## config.mk

```make
export PLATFORM = asap7
export DESIGN_NAME = if_fetch_flat
export DESIGN_NICKNAME = d
export VERILOG_FILES = /design/src/rtl/mips_core_pkg.sv /design/src/rtl/if_fetch_if.sv /design/src/rtl/if_inst_buf.sv /design/src/rtl/if_fetch.sv /design/src/flat_wrapper.sv
export SDC_FILE = /design/constraint.sdc
export NUM_CORES = 1
export LEC_CHECK = 0
export BUFFER_PORTS_ARGS = -buffer_cell BUFx4_ASAP7_75t_R
export CAP_MARGIN = 20
export CORE_AREA = 0.8 0.8 12.8 13
export CORNER = BC
export DETAILED_ROUTE_END_ITERATION = 10
export DIE_AREA = 0 0 13.6 13.8
export PLACE_DENSITY = 0.83
export SYNTH_ARGS = -nofsm -noshare
export SYNTH_HDL_FRONTEND = slang
export SYNTH_HIERARCHICAL = 1
export SYNTH_MINIMUM_KEEP_SIZE = 0
export SYNTH_SLANG_ARGS = --single-unit
```

## constraint.sdc

```tcl
# times in ps, capacitances in fF
create_clock -name clk -period 240 [get_ports clk]
set_input_delay 0 -clock clk [delete_from_list [all_inputs] [get_ports clk]]
set_output_delay 0 -clock clk [all_outputs]
set_load 2 [all_outputs]
```

## src/rtl/mips_core_pkg.sv

```systemverilog
// Shared MIPS core definitions: boot/exception vectors and the
// fetch-stage state encoding.
package mips_core_pkg;

  localparam logic [31:0] RESET_PC_DEF = 32'hBFC0_0000;
  localparam logic [31:0] EXC_VECTOR   = 32'hBFC0_0380;

  typedef enum logic [1:0] {
    REQ,
    WAIT,
    HOLD
  } fetch_state_t;

endpackage

```

## src/rtl/if_fetch_if.sv

```systemverilog
// SRAM-like instruction bus, single outstanding request.
// master = fetch stage (drives req/addr), slave = memory side.
interface if_fetch_if;

  logic        inst_req;
  logic [31:0] inst_addr;
  logic        inst_addr_ok;
  logic        inst_data_ok;
  logic [31:0] inst_rdata;

  modport master (
    output inst_req,
    output inst_addr,
    input  inst_addr_ok,
    input  inst_data_ok,
    input  inst_rdata
  );

  modport slave (
    input  inst_req,
    input  inst_addr,
    output inst_addr_ok,
    output inst_data_ok,
    output inst_rdata
  );

endinterface

```

## src/rtl/if_inst_buf.sv

```systemverilog
// One-entry IF->ID buffer: valid/PC/instr/AdEL.
// Ports: clk, rst, load_i/clear_i/pop_i controls, entry data in, entry out.
module if_inst_buf (
  input  logic        clk,
  input  logic        rst,
  input  logic        load_i,
  input  logic        clear_i,
  input  logic        pop_i,
  input  logic [31:0] pc_i,
  input  logic [31:0] instr_i,
  input  logic        adel_i,
  output logic        valid_o,
  output logic [31:0] pc_o,
  output logic [31:0] instr_o,
  output logic        adel_o
);

  logic        valid_q;
  logic [31:0] pc_q;
  logic [31:0] instr_q;
  logic        adel_q;

  // Clear/pop only drop valid; stale data is never observed
  // because consumers qualify with valid.
  always_ff @(posedge clk or posedge rst) begin
    if (rst) begin
      valid_q <= 1'b0;
      pc_q    <= 32'h0;
      instr_q <= 32'h0;
      adel_q  <= 1'b0;
    end else if (clear_i || pop_i) begin
      valid_q <= 1'b0;
    end else if (load_i) begin
      valid_q <= 1'b1;
      pc_q    <= pc_i;
      instr_q <= instr_i;
      adel_q  <= adel_i;
    end
  end

  assign valid_o = valid_q;
  assign pc_o    = pc_q;
  assign instr_o = instr_q;
  assign adel_o  = adel_q;

endmodule

```

## src/rtl/if_fetch.sv

```systemverilog
// Instruction fetch stage: PC register, single-outstanding bus FSM,
// flush/discard handling, one-entry buffer towards ID.
// Ports: clk, rst, NPC/PCWr/IF_Flush in, PC out, ibus (master),
// IF_valid/IF_PC/IF_Instr/IF_AdEL to ID.
module if_fetch
  import mips_core_pkg::*;
#(
  parameter logic [31:0] RESET_PC = RESET_PC_DEF
) (
  input  logic        clk,
  input  logic        rst,
  input  logic [31:0] NPC,
  input  logic        PCWr,
  input  logic        IF_Flush,
  output logic [31:0] PC,
  if_fetch_if.master  ibus,
  output logic        IF_valid,
  output logic [31:0] IF_PC,
  output logic [31:0] IF_Instr,
  output logic        IF_AdEL
);

  fetch_state_t state_q;
  logic [31:0]  pc_q;
  logic         discard_q;

  logic in_req;
  logic in_wait;
  logic in_hold;
  logic pc_mis;
  logic req_acc;
  logic rsp;

  logic        buf_load;
  logic        buf_pop;
  logic        adel_load;
  logic        data_load;
  logic [31:0] buf_instr;

  assign in_req  = (state_q == REQ);
  assign in_wait = (state_q == WAIT);
  assign in_hold = (state_q == HOLD);
  assign pc_mis  = (pc_q[1:0] != 2'b00);

  assign ibus.inst_req  = in_req && !pc_mis &&
                          !IF_valid && !rst;
  assign ibus.inst_addr = pc_q;

  assign req_acc = ibus.inst_req && ibus.inst_addr_ok;
  assign rsp     = in_wait && ibus.inst_data_ok;

  assign adel_load = in_req && pc_mis;
  assign data_load = rsp && !discard_q;
  assign buf_load  = !IF_Flush && (adel_load || data_load);
  assign buf_pop   = in_hold && IF_valid && PCWr;
  assign buf_instr = adel_load ? 32'h0 : ibus.inst_rdata;

  always_ff @(posedge clk or posedge rst) begin
    if (rst) begin
      state_q   <= REQ;
      pc_q      <= RESET_PC;
      discard_q <= 1'b0;
    end else if (IF_Flush) begin
      pc_q <= NPC;
      if (rsp) begin
        // The outstanding response lands on the flush cycle
        // itself: nothing is left in flight to discard.
        state_q   <= REQ;
        discard_q <= 1'b0;
      end else if (in_wait || req_acc) begin
        state_q   <= WAIT;
        discard_q <= 1'b1;
      end else begin
        state_q <= REQ;
      end
    end else begin
      unique case (state_q)
        REQ: begin
          if (pc_mis)
            state_q <= HOLD;
          else if (req_acc)
            state_q <= WAIT;
        end
        WAIT: begin
          if (ibus.inst_data_ok) begin
            if (discard_q) begin
              discard_q <= 1'b0;
              state_q   <= REQ;
            end else begin
              state_q <= HOLD;
            end
          end
        end
        HOLD: begin
          if (buf_pop) begin
            pc_q    <= NPC;
            state_q <= REQ;
          end
        end
        default: state_q <= REQ;
      endcase
    end
  end

  if_inst_buf u_buf (
    .clk     (clk),
    .rst     (rst),
    .load_i  (buf_load),
    .clear_i (IF_Flush),
    .pop_i   (buf_pop),
    .pc_i    (pc_q),
    .instr_i (buf_instr),
    .adel_i  (adel_load),
    .valid_o (IF_valid),
    .pc_o    (IF_PC),
    .instr_o (IF_Instr),
    .adel_o  (IF_AdEL)
  );

  assign PC = pc_q;

  // A response is only legal while one is outstanding.
  ap_no_stray_rsp: assert property (
    @(posedge clk) disable iff (rst)
    ibus.inst_data_ok |-> (in_wait || discard_q)
  );

endmodule

```

## src/flat_wrapper.sv

```systemverilog
// flat-port wrapper written by rule: the top's interface ports become plain ports
module if_fetch_flat import mips_core_pkg::*;
#(
  parameter logic [31:0] RESET_PC = RESET_PC_DEF
)
  (clk, rst, NPC, PCWr, IF_Flush, PC, IF_valid, IF_PC, IF_Instr, IF_AdEL, ibus_inst_req, ibus_inst_addr, ibus_inst_addr_ok, ibus_inst_data_ok, ibus_inst_rdata);
  if_fetch_if ibus_i ();
  input  logic clk;
  input  logic rst;
  input  logic [31:0] NPC;
  input  logic PCWr;
  input  logic IF_Flush;
  output logic [31:0] PC;
  output logic IF_valid;
  output logic [31:0] IF_PC;
  output logic [31:0] IF_Instr;
  output logic IF_AdEL;
  output wire logic [$bits(ibus_i.inst_req)-1:0] ibus_inst_req;
  output wire logic [$bits(ibus_i.inst_addr)-1:0] ibus_inst_addr;
  input wire logic [$bits(ibus_i.inst_addr_ok)-1:0] ibus_inst_addr_ok;
  input wire logic [$bits(ibus_i.inst_data_ok)-1:0] ibus_inst_data_ok;
  input wire logic [$bits(ibus_i.inst_rdata)-1:0] ibus_inst_rdata;
  assign ibus_inst_req = ibus_i.inst_req;
  assign ibus_inst_addr = ibus_i.inst_addr;
  assign ibus_i.inst_addr_ok = ibus_inst_addr_ok;
  assign ibus_i.inst_data_ok = ibus_inst_data_ok;
  assign ibus_i.inst_rdata = ibus_inst_rdata;
  if_fetch #(.RESET_PC(RESET_PC)) u_core (.clk(clk), .rst(rst), .NPC(NPC), .PCWr(PCWr), .IF_Flush(IF_Flush), .PC(PC), .ibus(ibus_i), .IF_valid(IF_valid), .IF_PC(IF_PC), .IF_Instr(IF_Instr), .IF_AdEL(IF_AdEL));
endmodule
```

-- Word level (Yosys, flattened, before mapping)
Index checks and enable logic that the tools add are counted.
- register bits after elaboration: 101
- input bits: 70
- output and inout port bits: 131
- word-level logic and storage cells: 63
- equal/unequal tests: 6
- mux-type cells: 20
- bitwise logic cells: 1
- reduce and logical (&&, ||, !) cells: 29
- operators by type and width (kind ; count):
    two-way mux 32 bit ; 4
    two-way mux 2 bit ; 7
    nonzero test 2 bit ; 6
    logical AND 1 bit ; 10
    two-way mux 1 bit ; 8
    != test 3 bit (second input constant) ; 2
    case mux 2 bit (3 select lines) ; 1
    AND reduction 3 bit ; 2
    zero test 1 bit ; 5
    != test 4 bit (second input constant) ; 1
    AND reduction 2 bit ; 2
    logical OR 1 bit ; 3
    != test 3 x 1 -> 1 bit (second input constant) ; 1
    equality test 2 x 1 -> 1 bit (second input constant) ; 1
    equality test 2 bit (second input constant) ; 1
    zero test 2 bit ; 1
    NOT 1 bit ; 1

-- Depth between registers and ports, before layout
Gate-level depths: netlist of run 1.
- depth in word-level cells: 10
- gate-level depth with buffers: 9
- gate-level depth less buffers: 7

-- Modules after synthesis
The synthesis of run 1 kept the hierarchy.
- modules (own cells, without submodules) (module ; times used ; cells an instance ; area each (µm²) ; sequential area each (µm²)):
    if_inst_buf ; 1 ; 288 ; 42.996 ; 25.019
    if_fetch ; 1 ; 237 ; 30.195 ; 13.268

-- Least setup slack after synthesis of run 1
OpenSTA, ideal clock, no wires.
- path kind: register -> register
- start point: reg u_core.state_q[0]
- end point: reg u_core.u_buf.pc_q[1] (netlist: u_core/u_buf/pc_o[1])
- setup time: 14.7 ps
- data arrival time: 203.8 ps
- required time: 225.3 ps
- slack: 21.5 ps
- stages on the path, launching flop included: 9
- path buffers: 2
- clock period less this slack: 218.5 ps
- path through: DFFASRHQNx1 > AND4x1 > AND3x1 > OAI21x1 > NOR2x1 > BUFx3 > BUFx2 > AO21x1 > OA21x2
- cells in the longest elaborated chain, start to end: 6
- elaborated cells on any way between the ends: 13
- those cells by class: 2 x eq/ne; 1 x bitwise; 10 x reduce/logical
- RTL lines (item ; line ; RTL):
    from (decl) ; if_fetch.sv:23 ; fetch_state_t state_q;
    from (signal assigned) ; if_fetch.sv:60 ; state_q <= REQ;
    from (signal assigned) ; if_fetch.sv:68 ; state_q <= REQ;
    from (signal assigned) ; if_fetch.sv:71 ; state_q <= WAIT;
    equality test 2 x 1 -> 1 bit ; if_fetch.sv:41 ; assign in_wait = (state_q == WAIT);
    logical AND 1 bit ; if_fetch.sv:50 ; assign rsp = in_wait && ibus.inst_data_ok;
    logical AND 1 bit ; if_fetch.sv:53 ; assign data_load = rsp && !discard_q;
    logical OR 1 bit (*) ; if_fetch.sv:54 ; assign buf_load = !IF_Flush && (adel_load || data_load);
    logical AND 1 bit (*) ; if_fetch.sv:54 ;
    via u_core.buf_load ; if_fetch.sv:34 ; logic buf_load;
    AND reduction 2 bit (no source line) (*) ; -- ;
    to (signal assigned) ; if_inst_buf.sv:35 ; pc_q <= pc_i;
    to (decl) ; if_inst_buf.sv:19 ; logic [31:0] pc_q;
The timed path passes the listed nets; every way through them passes the cells marked *.
A chain may end at the register's enable or synchronous reset.

-- Worst setup path after layout of run 1
- start point: reg u_core.state_q[1]
- end point: reg u_core.u_buf.instr_q[18] (netlist: u_core/u_buf/instr_o[18])
- cells in the longest elaborated chain, start to end: 6
- elaborated cells on any way between the ends: 14
- those cells by class: 2 x eq/ne; 1 x mux; 1 x bitwise; 10 x reduce/logical
- RTL lines (item ; line ; RTL):
    equality test 2 x 1 -> 1 bit ; if_fetch.sv:41 ;
    logical AND 1 bit ; if_fetch.sv:50 ;
    logical AND 1 bit ; if_fetch.sv:53 ;
    logical OR 1 bit (*) ; if_fetch.sv:54 ;
    logical AND 1 bit (*) ; if_fetch.sv:54 ;
    via u_core.buf_load ; if_fetch.sv:34 ;
    AND reduction 2 bit (no source line) (*) ; -- ;
    to (signal assigned) ; if_inst_buf.sv:36 ; instr_q <= instr_i;
    to (decl) ; if_inst_buf.sv:20 ; logic [31:0] instr_q;
Marks and branches as above.

==> flow_metrics.env, run 1 <==
export IMPL_status="finished, final reports clean"
export IMPL_crit_path_max_incr_delay_ps=54
export IMPL_cts_sinks=101
export IMPL_ys_top_cells_by_area="DFFASRHQNx1 52%, OA21x2 14%, AO21x1 8.5%"
export IMPL_period_share_pct=99.8
export IMPL_layout_setup_ws_ps=0.504
export IMPL_cts_root_buffer="BUFx4"
export IMPL_final_util_pct=75.6
export IMPL_critical_path_top_delay_family="simple AND/OR/NAND/NOR gates"
export IMPL_critPathCaptureType="flop"
export IMPL_fillers=627
export IMPL_synth_seq_cells=101
export IMPL_finalHoldViolCount=0
export IMPL_clk_latency_ps=49
export IMPL_yosys_warnings=34
export IMPL_yosysUniqueCellTypes=22
export IMPL_syn_area_per_cell_sq_um=0.139
export IMPL_crit_slowest_cell="DFFASRHQNx1"
export IMPL_viasPerCell=6.24
export IMPL_layout_commonest_cell="BUFx4"
export IMPL_grt_pass1_vias=6221
export IMPL_core_area_sq_um=146
export IMPL_die_area_sq_um=188
export IMPL_first_pass_iters=4
export IMPL_dp_cells=860
export IMPL_rsz0062_at_grt="no"
export IMPL_final_cell_mix="209 x BUFx4, 171 x BUFx2, 103 x INVx1"
export IMPL_clock_path_buffers=2
export IMPL_dieHeight_um=13.8
export IMPL_crit_required_ps=276
export IMPL_path_buf_inv=1
export IMPL_hp_class="input pin to flop"
export IMPL_maxCapViolations=0
export IMPL_rows=45
export IMPL_cts_htree_levels=3
export IMPL_die_w_um=13.6
export IMPL_final_layout_size_suffix_gt1_share_pct=59.2
export IMPL_critPathMaxFanout=47
export IMPL_worst_slew_pin_slew_ps=134
export IMPL_place_worst_setup_slack_ps=14.0
export IMPL_areaGrowthSynthToFinish_pct=50.4
export IMPL_drt_wl_total_mm=1.96
export IMPL_synthAdderAreaFrac_pct=0
export IMPL_seq_area_frac_synth_pct=52.3
export IMPL_placed_area_sq_um=95.8
export IMPL_peakVddDrop_mv=7.21
export IMPL_synth_comb_area_leader="compound AO/OA/AOI/OAI gates"
export IMPL_io_pin_count=201
export IMPL_fin_area_sq_um=110
export IMPL_synthCells=525
export IMPL_synth_simple_gate_area_share_pct=5.86
export IMPL_dr_first_iter_drc_count=124
export IMPL_yosysTopAreaCell="DFFASRHQNx1"
export IMPL_io_buffers=200
export IMPL_fin_nets=1023
export IMPL_clock_skew_ps=3.20
export IMPL_syn_area_sq_um=73.2
export IMPL_p_leak_nw=55.6
export IMPL_cts_buffers=9
export IMPL_finalSetupTns_ps=0
export IMPL_grt_usage_pct=12.3
export IMPL_wl_per_cell_um=1.87
export IMPL_fin_crit_ps=239
export IMPL_cp_start_kind="flop"
export IMPL_synth_compound_area_share_pct=27.0
export IMPL_finalNonFillerCells=1047
export IMPL_setup_violations=0
export IMPL_synth_top_area_share_pct=52.3
export IMPL_gp_congestion=0.569
export IMPL_grt_ovfl_total=0
export IMPL_clk_pin_slew_worst_paths_ps=21
export IMPL_drc=0
export IMPL_grt_pass1_wl_mm=2.97
export IMPL_cp_arrival_ps=275
export IMPL_critical_path_class="flop to flop"
export IMPL_grt_max_degree=52
export IMPL_fmax_mhz=4180
export IMPL_p_per_area_nw_per_um2=27600
export IMPL_via_count=6533
export IMPL_cts_tree="done"
export IMPL_final_antenna_net_count=0
export IMPL_start_util_pct=50.3
export IMPL_synth_xor_area_share_pct=0
export IMPL_slew_viol_final=0
export IMPL_crit_chain="AND4x1, AND3x1, OAI21x1, NOR2x1, BUFx6f, AO21x1, OA21x2"
export IMPL_dpl_hpwl_mm=1.22
export IMPL_max_slew_margin_pct=58.2
export IMPL_diodes=0
## sequential cells by signal (all words and copies together), names as in the netlist
| name | flops |
|---|---|
| u_core/u_buf/adel_o | 1 |
| u_core/PC | 32 |
| u_core/u_buf/valid_o | 1 |
| u_core/u_buf/instr_o | 32 |
| u_core/u_buf/pc_o | 32 |
| u_core/state_q | 2 |
| u_core/discard_q | 1 |
## path summary, 6_finish.rpt
check                      slack [ps]              start                       end  cells past startpoint
setup / recovery                  0.5  u_core/state_q[1]  u_core/u_buf/instr_o[18]                      7
hold / removal                      2            NPC[13]             u_core/PC[13]                      5
setup reg to reg                  0.5  u_core/state_q[1]  u_core/u_buf/instr_o[18]                      7
hold reg to reg                    53      u_core/PC[23]     u_core/u_buf/pc_o[23]                      2
max in group asynchronous         140                rst  u_core/u_buf/instr_o[15]                      6
min in group asynchronous           5                rst             u_core/PC[29]                      6
## cells in the mapped netlist
cell / instances
NAND2x1: 2
AO21x1: 71
OA21x2: 98
AO21x2: 30
BUFx6f: 16
AND4x1: 2
BUFx4f: 2
AOI22x1: 1
INVx1: 104
OR3x1: 2
DFFASRHQNx1: 101
OR4x1: 2
BUFx2: 48
NOR2x1: 2
AOI21x1: 1
OAI21x1: 2
NOR2x2: 2
AND3x1: 1
INVx2: 1
BUFx3: 1
TIEHIx1: 2
AND2x2: 34
## power breakdown
group          internal (mW)  switching, mW
Combinational          0.971          0.691
Clock                  0.145          0.202
Sequential             0.955         0.0771
## kinds of logic (layout without fill, tap and decap cells)
logic type,Yosys count,in the layout
buf+inv,172,505
simple gates,47,47
flops,101,101
compound gates,203,203
other cells,2,101
## worst min-delay path, stage by stage
cell	delay [ps]
BUFx2	11
BUFx4	17
BUFx2	13
OA21x2	11
AO21x2	13
## repair_timing
item | 4_1_cts | 5_1_grt
endpoints found under the hold margin | 133 | 17
setup buffers | 0 | 4
resized for setup | 0 | 1
hold buffers | 151 | 17
setup endpoints to repair | 0 | 26
## metal layers
metal  part of all wire [%]  vias up  track usage, %  routed length [um]
M1                        -     2373               -                   -
M2                       32     3485            26.0                 617
M3                       52      562            25.4                1010
M4                       13      113            5.00                 256
M5                      3.8        0            3.98                  74
M6                        0        0               0                   0
M7                        0        -               0                   0
## layout make-up
type                            count  area (sq um)  share of cell area (%)
Multi-Input combinational cell    250          24.1                    21.9
Tie cell                          101          4.42                    4.01
Inverter                          105          4.62                    4.20
Timing Repair Buffer              385          34.4                    31.3
Tap cell                           90          2.62                    2.38
Sequential cell                   101          38.3                    34.8
Clock buffer                       14          1.49                    1.35
Clock inverter                      1        0.0729                  0.0662
## through the flow
stage          hold WS (ps)  power [mW]
2_1_floorplan         -4.54        2.07
3_3_place_gp           13.0        2.60
5_1_grt               0.166        3.13
4_1_cts               0.122        3.01
3_5_place_dp           13.4        2.62
6_report               1.58        3.04
Power figures use the tool's default switching activity.
==> inputs of run 2 (changes only) <==
Settings changed: PLACE_DENSITY 0.83 to 0.82, SYNTH_HIERARCHICAL 1 to unset, SYNTH_MINIMUM_KEEP_SIZE 0 to unset.
==> run 2 against run 1 <==
  * The flow now finishes with violations (hold timing)
  * Core utilization is 1.6 points higher
  * Worst setup slack improved by 27 ps
  * Die area unchanged
  * Final area increased by 2.2%
  * Non-clock buffer count up 29
  * Sequential share of layout area down 0.74 points
  * Register-to-register slack better by 27 ps
  * Critical endpoint is now u_core.u_buf.instr_o[5]
  * Largest power group unchanged
==> flow_metrics.env, run 2 <==
export IMPL_postCtsSetupBuffers=0
export IMPL_final_util_pct=77.2
export IMPL_peakVddDrop_mv=6.01
export IMPL_dieHeight_um=13.8
export IMPL_synth_top_area_share_pct=52.8
export IMPL_seq_area_frac_synth_pct=52.8
export IMPL_dr_first_iter_drc_count=211
export IMPL_p_leak_nw=56.9
export IMPL_clk_pin_slew_worst_paths_ps=21
export IMPL_cp_start_kind="flop"
export IMPL_synthArstFlopShare_pct=100
export IMPL_worst_r2r_setup_slack_ps=28
export IMPL_final_cell_mix="209 x BUFx4, 200 x BUFx2, 131 x INVx1"
export IMPL_fin_area_sq_um=112
export IMPL_clock_path_buffers=2
export IMPL_final_antenna_net_count=0
export IMPL_finalSetupTns_ps=0
export IMPL_fin_nets=1044
export IMPL_rows=45
export IMPL_slew_viol_final=0
export IMPL_dpl_hpwl_mm=1.25
export IMPL_drt_wl_total_mm=2.02
export IMPL_first_pass_iters=4
export IMPL_io_pin_count=201
export IMPL_start_util_pct=49.8
export IMPL_viasPerCell=6.28
export IMPL_fmax_mhz=4710
export IMPL_postCtsHoldBufs=175
export IMPL_synth_seq_cells=101
export IMPL_critical_path_class="flop to flop"
export IMPL_finalHoldViolCount=9
export IMPL_rsz0062_at_grt="no"
export IMPL_yosysUniqueCellTypes=21
export IMPL_gp_congestion=0.577
export IMPL_die_area_sq_um=188
export IMPL_status="finished, violations left"
export IMPL_dp_cells=853
export IMPL_worst_slew_pin_slew_ps=139
export IMPL_placed_area_sq_um=95.8
export IMPL_maxCapViolations=0
export IMPL_crit_required_ps=274
export IMPL_cts_root_buffer="BUFx4"
export IMPL_yosysMostFrequentCell="INVx1"
export IMPL_post_cts_resize_count=0
export IMPL_die_w_um=13.6
export IMPL_clk_latency_ps=49
export IMPL_core_area_sq_um=146
export IMPL_grt_pass1_wl_mm=3.09
export IMPL_drc=0
export IMPL_grt_pass1_vias=6378
export IMPL_clock_skew_ps=3.18
export IMPL_synthCells=517
export IMPL_yosys_warnings=1
export IMPL_violations="hold timing"
export IMPL_setup_violations=0
export IMPL_m4_length_um=274
export IMPL_syn_area_sq_um=72.5
export IMPL_critPathMaxFanout=34
export IMPL_grt_usage_pct=12.8
export IMPL_period_share_pct=88.5
export IMPL_max_slew_margin_pct=56.5
export IMPL_io_buffers=200
export IMPL_final_layout_size_suffix_gt1_share_pct=52.0
export IMPL_hp_class="input pin to asynchronous set/reset pin"
export IMPL_layout_commonest_cell="BUFx4"
export IMPL_cts_buffers=9
export IMPL_cp_arrival_ps=246
export IMPL_diodes=0
export IMPL_wl_per_cell_um=1.89
export IMPL_routed_top_layer="M5"
export IMPL_syn_area_per_cell_sq_um=0.140
export IMPL_fin_crit_ps=212
export IMPL_cts_tree="done"
export IMPL_synthFlopType="DFFASRHQNx1"
export IMPL_cts_sinks=101
export IMPL_wl_m3_mm=1.07
export IMPL_finalNonFillerCells=1068
export IMPL_whs_ps=-2.50
export IMPL_areaGrowthSynthToFinish_pct=55.0
export IMPL_ys_top_cells_by_area="DFFASRHQNx1 53%, INVx1 8.0%, BUFx2 5.6%"
export IMPL_via_count=6709
export IMPL_cts_htree_levels=3
export IMPL_grt_ovfl_total=0
export IMPL_grt_max_degree=53
export IMPL_wl_m2_um=583
export IMPL_synthTopCellsByCount="132 x INVx1, 101 x DFFASRHQNx1, 56 x BUFx2"
export IMPL_critPathCaptureType="flop"
export IMPL_p_per_area_nw_per_um2=19100
export IMPL_yosysTopAreaCell="DFFASRHQNx1"
==> run 2: changes by cell type after synthesis, moves of 31 or more <==
| cell | previous run | this run |
|---|---|---|
| OAI21x1 | 2 | 33 |
| OA211x2 | 0 | 35 |
| AND2x2 | 34 | 2 |
| AOI21x1 | 1 | 32 |
| AO21x1 | 71 | 33 |
| OR4x1 | 2 | 33 |
| OA21x2 | 98 | 35 |
==> run 2: kinds of logic after synthesis <==
| logic type | Yosys count | share of synthesized area [%] |
|---|---|---|
| and+or+nand+nor | 40 | 5.69 |
| DFF | 101 | 52.8 |
| AOI/OAI and AO/OA | 171 | 25.5 |
| other | 1 | 0.0603 |
| buffers and inverters | 204 | 15.9 |
==> run 2: critical path: stages, from the launching register on <==
cell         delay, ps
DFFASRHQNx1         60
OA211x2             43
BUFx3               29
OR4x1               33
BUFx2               15
OAI21x1              5
==> run 2: per-stage QoR <==
step / hold slack (ps) / worst slack [ps] / power (mW)
2_1_floorplan: 8.30 / 23.2 / 1.32
6_report: -2.50 / 27.7 / 2.15
3_3_place_gp: 26.7 / 41.4 / 1.65
3_5_place_dp: 27.0 / 37.5 / 1.66
5_1_grt: -0.623 / 23.8 / 2.21
4_1_cts: -24.1 / 34.3 / 2.13
==> run 2: path summary, 6_finish.rpt <==
check,start,to,cells after the start
worst max register to register,u_core.state_q[0],u_core.u_buf.instr_o[5],5
worst max-delay path,u_core.state_q[0],u_core.u_buf.instr_o[5],5
worst min register to register,u_core.u_buf.instr_o[0],u_core.u_buf.instr_o[0],1
max in group asynchronous,rst,u_core.PC[29],4
min in group clk,NPC[9],u_core.PC[9],5
worst min-delay path,rst,u_core.u_buf.adel_o,4
==> run 2: cell type report <==
type	count	area, sq um
flip-flops and latches	101	38.3
repair buffers	414	36.3
fillers	618	33.2
multi-input cells	211	22.7
inverters	136	6.02
tie cells	101	4.42
well taps	90	2.62
clock buffers	14	2.03
clock inverters	1	0.0875
==> run 2: per-layer routing <==
layer  GRT usage (%)  vias to the layer above
M5              4.14                        0
M7                 0                        -
M4              4.98                      125
M3              26.9                      619
M6                 0                        0
M2              26.9                     3520
M1                 -                     2445
==> run 2: report_power, final <==
group | switching (mW) | internal (mW)
Clock | 0.204 | 0.223
Sequential | 0.114 | 0.706
Combinational | 0.416 | 0.486
==> inputs of run 3 (changes only) <==
Settings changed: ABC_AREA set to 1, CORE_AREA 0.8 0.8 12.8 13 to 0.8 0.8 13.8 14, DIE_AREA 0 0 13.6 13.8 to 0 0 14.6 14.8, PLACE_DENSITY 0.82 to 0.83.
==> run 3 against run 2 <==
  * The flow now finishes without violations
  * Routed wire length is 3.3% lower
  * Register-to-register slack barely moved
  * Fmax shrank 6.3%
  * Sequential share of layout area fell by 3.6 points
  * Total power rose by 48%
  * Sequential cell count unchanged
  * First-iteration DRC count decreased by 42%
  * Critical endpoint is now ibus_inst_req
  * Worst setup slack lost 14 ps
==> flow_metrics.env, run 3 <==
export IMPL_yosys_warnings=1
export IMPL_grt_pass1_wl_mm=3.15
export IMPL_die_w_um=14.6
export IMPL_drt_wl_total_mm=1.95
export IMPL_viasPerCell=5.89
export IMPL_wl_per_cell_um=1.72
export IMPL_drc=0
export IMPL_gp_congestion=0.572
export IMPL_critical_path_class="flop to output port"
export IMPL_post_cts_resize_count=0
export IMPL_reg2reg_from="u_core.state_q[0]"
export IMPL_start_util_pct=53.0
export IMPL_multi_input_area_sq_um=38.2
export IMPL_first_pass_iters=6
export IMPL_cts_sinks=101
export IMPL_crit_end="ibus_inst_req"
export IMPL_r2r_cells=6
export IMPL_yosysMostFrequentCell="INVx1"
export IMPL_p_per_area_nw_per_um2=25300
export IMPL_finalSetupTns_ps=0
export IMPL_grt_max_degree=66
export IMPL_setup_violations=0
export IMPL_clk_latency_ps=49
export IMPL_io_buffers=200
export IMPL_clock_skew_ps=3.56
export IMPL_grt_pass1_vias=6641
export IMPL_fin_nets=1102
export IMPL_period_share_pct=94.4
export IMPL_grt_usage_pct=11.4
export IMPL_worst_slew_pin_slew_ps=130
export IMPL_fmax_mhz=4410
export IMPL_io_pin_count=201
export IMPL_crit_required_ps=240
export IMPL_postCtsSetupBuffers=0
export IMPL_final_layout_size_suffix_gt1_share_pct=48.9
export IMPL_synthTopCellsByCount="103 x INVx1, 101 x DFFASRHQNx1, 69 x OAI21x1"
export IMPL_syn_area_sq_um=89.0
export IMPL_dr_first_iter_drc_count=122
export IMPL_finalHoldViolCount=0
export IMPL_dpl_hpwl_mm=1.30
export IMPL_fillers=783
export IMPL_cp_arrival_ps=227
export IMPL_synth_top_area_share_pct=43.0
export IMPL_layout_commonest_cell="BUFx4"
export IMPL_syn_area_per_cell_sq_um=0.149
export IMPL_hp_class="input pin to flop"
export IMPL_dieHeight_um=14.8
export IMPL_rr_endpoint="u_core.u_buf.pc_o[12]"
export IMPL_cp_start_kind="flop"
export IMPL_max_slew_margin_pct=59.4
export IMPL_final_antenna_net_count=0
export IMPL_clock_path_buffers=2
export IMPL_ys_top_cells_by_area="DFFASRHQNx1 43%, NAND3x1 12%, OAI21x1 9.0%"
export IMPL_grt_ovfl_total=0
export IMPL_rows=48
export IMPL_clk_pin_slew_worst_paths_ps=22
export IMPL_final_cell_mix="209 x BUFx4, 182 x BUFx2, 102 x INVx1"
export IMPL_seq_area_frac_synth_pct=43.0
export IMPL_cts_tree="done"
export IMPL_p_leak_nw=63.5
export IMPL_critPathCaptureType="output port"
export IMPL_yosysTopAreaCell="DFFASRHQNx1"
export IMPL_diodes=0
export IMPL_synthCells=596
export IMPL_synthFlopType="DFFASRHQNx1"
export IMPL_startpoint="u_core.state_q[1]"
export IMPL_areaGrowthSynthToFinish_pct=41.2
export IMPL_fin_crit_ps=227
export IMPL_die_area_sq_um=216
export IMPL_peakVddDrop_mv=6.66
export IMPL_cts_buffers=9
export IMPL_cts_root_buffer="BUFx4"
export IMPL_critPathMaxFanout=33
export IMPL_synthArstFlopShare_pct=100
export IMPL_worst_r2r_setup_slack_ps=29
export IMPL_maxCapViolations=0
export IMPL_seqCellArea_sq_um=38.3
export IMPL_status="finished, final reports clean"
export IMPL_yosysUniqueCellTypes=22
export IMPL_synth_seq_cells=101
export IMPL_via_count=6669
export IMPL_core_area_sq_um=168
export IMPL_p_total_mw=3.18
export IMPL_cts_htree_levels=3
export IMPL_rsz0062_at_grt="no"
export IMPL_slew_viol_final=0
==> run 3: cell types whose count changed in the layout (fill, tap and decap cells not counted), sizes merged, moves of 2 or more <==
cell	delta
NAND2	+73
NAND3	+65
OAI21	+36
OA211	-35
NOR2	+34
OR4	-33
AOI21	-29
INV	-26
BUF	-19
OA21	-3
AND4	-2
==> run 3: where the power goes <==
| part | leakage (nW) | internal, mW | switching, mW |
|---|---|---|---|
| logic | 50.9 | 0.852 | 0.983 |
| registers | 11.4 | 0.901 | 0.0881 |
| clock network | 1.25 | 0.136 | 0.220 |
| total | 63.5 | 1.89 | 1.29 |
==> run 3: metrics by stage <==
stage	utilization, %	hold WS [ps]	area, sq um	worst slack (ps)	instances
floorplan	-	1.95	93.4	49.7	696
global placement	66.0	20.3	111	33.8	936
detailed placement	66.0	20.4	111	34.7	936
CTS	74.5	0.137	125	12.2	1126
global route	74.8	0.0689	126	4.47	1133
finish	74.8	2.44	126	13.5	1133
==> run 3: how the worst min path moves through the flow <==
stage / from / end / slack [ps] / cells after the start
2_1_floorplan: ibus_inst_addr_ok / u_core.state_q[0] / 2 / 1
3_3_place_gp: NPC[26] / u_core.PC[26] / 20 / 2
3_5_place_dp: NPC[15] / u_core.PC[15] / 20 / 2
4_1_cts: NPC[20] / u_core.PC[20] / 0.1 / 5
5_1_grt: NPC[24] / u_core.PC[24] / 0.07 / 5
6_report: NPC[29] / u_core.PC[29] / 2 / 5
==> run 3: final cells by class <==
type / count / share of cell area [%]
sequential: 101 / 30.5
multi-input combinational: 315 / 30.4
timing repair buffer: 398 / 28.3
inverter: 106 / 3.74
tie: 101 / 3.51
tap: 96 / 2.23
clock buffer: 11 / 0.974
clock inverter: 5 / 0.325
==> run 3: kinds of logic after synthesis <==
kind of cell / synth area share [%]
other cells: 0.0491
flops: 43.0
buf+inv: 14.0
compound gates: 16.6
simple gates: 26.4
==> run 3: repair_timing <==
action,CTS,global route
hold endpoints to repair,146,9
hold buffers,174,7
endpoints found under the setup margin,0,0
==> run 3: worst max-delay path, cell delays in order, from the launching register on <==
cell         delay [ps]
DFFASRHQNx1          48
BUFx3                21
NAND2x2              12
BUFx3                34
NOR3x1               31
BUFx4                28
==> run 3: routing by layer <==
layer	wire length (um)	part of all wire, %	global-route usage, %
M7	0	0	0
M6	0	0	0
M5	120	6.2	4.23
M4	168	8.6	2.63
M3	1030	53	25.0
M2	628	32	23.4
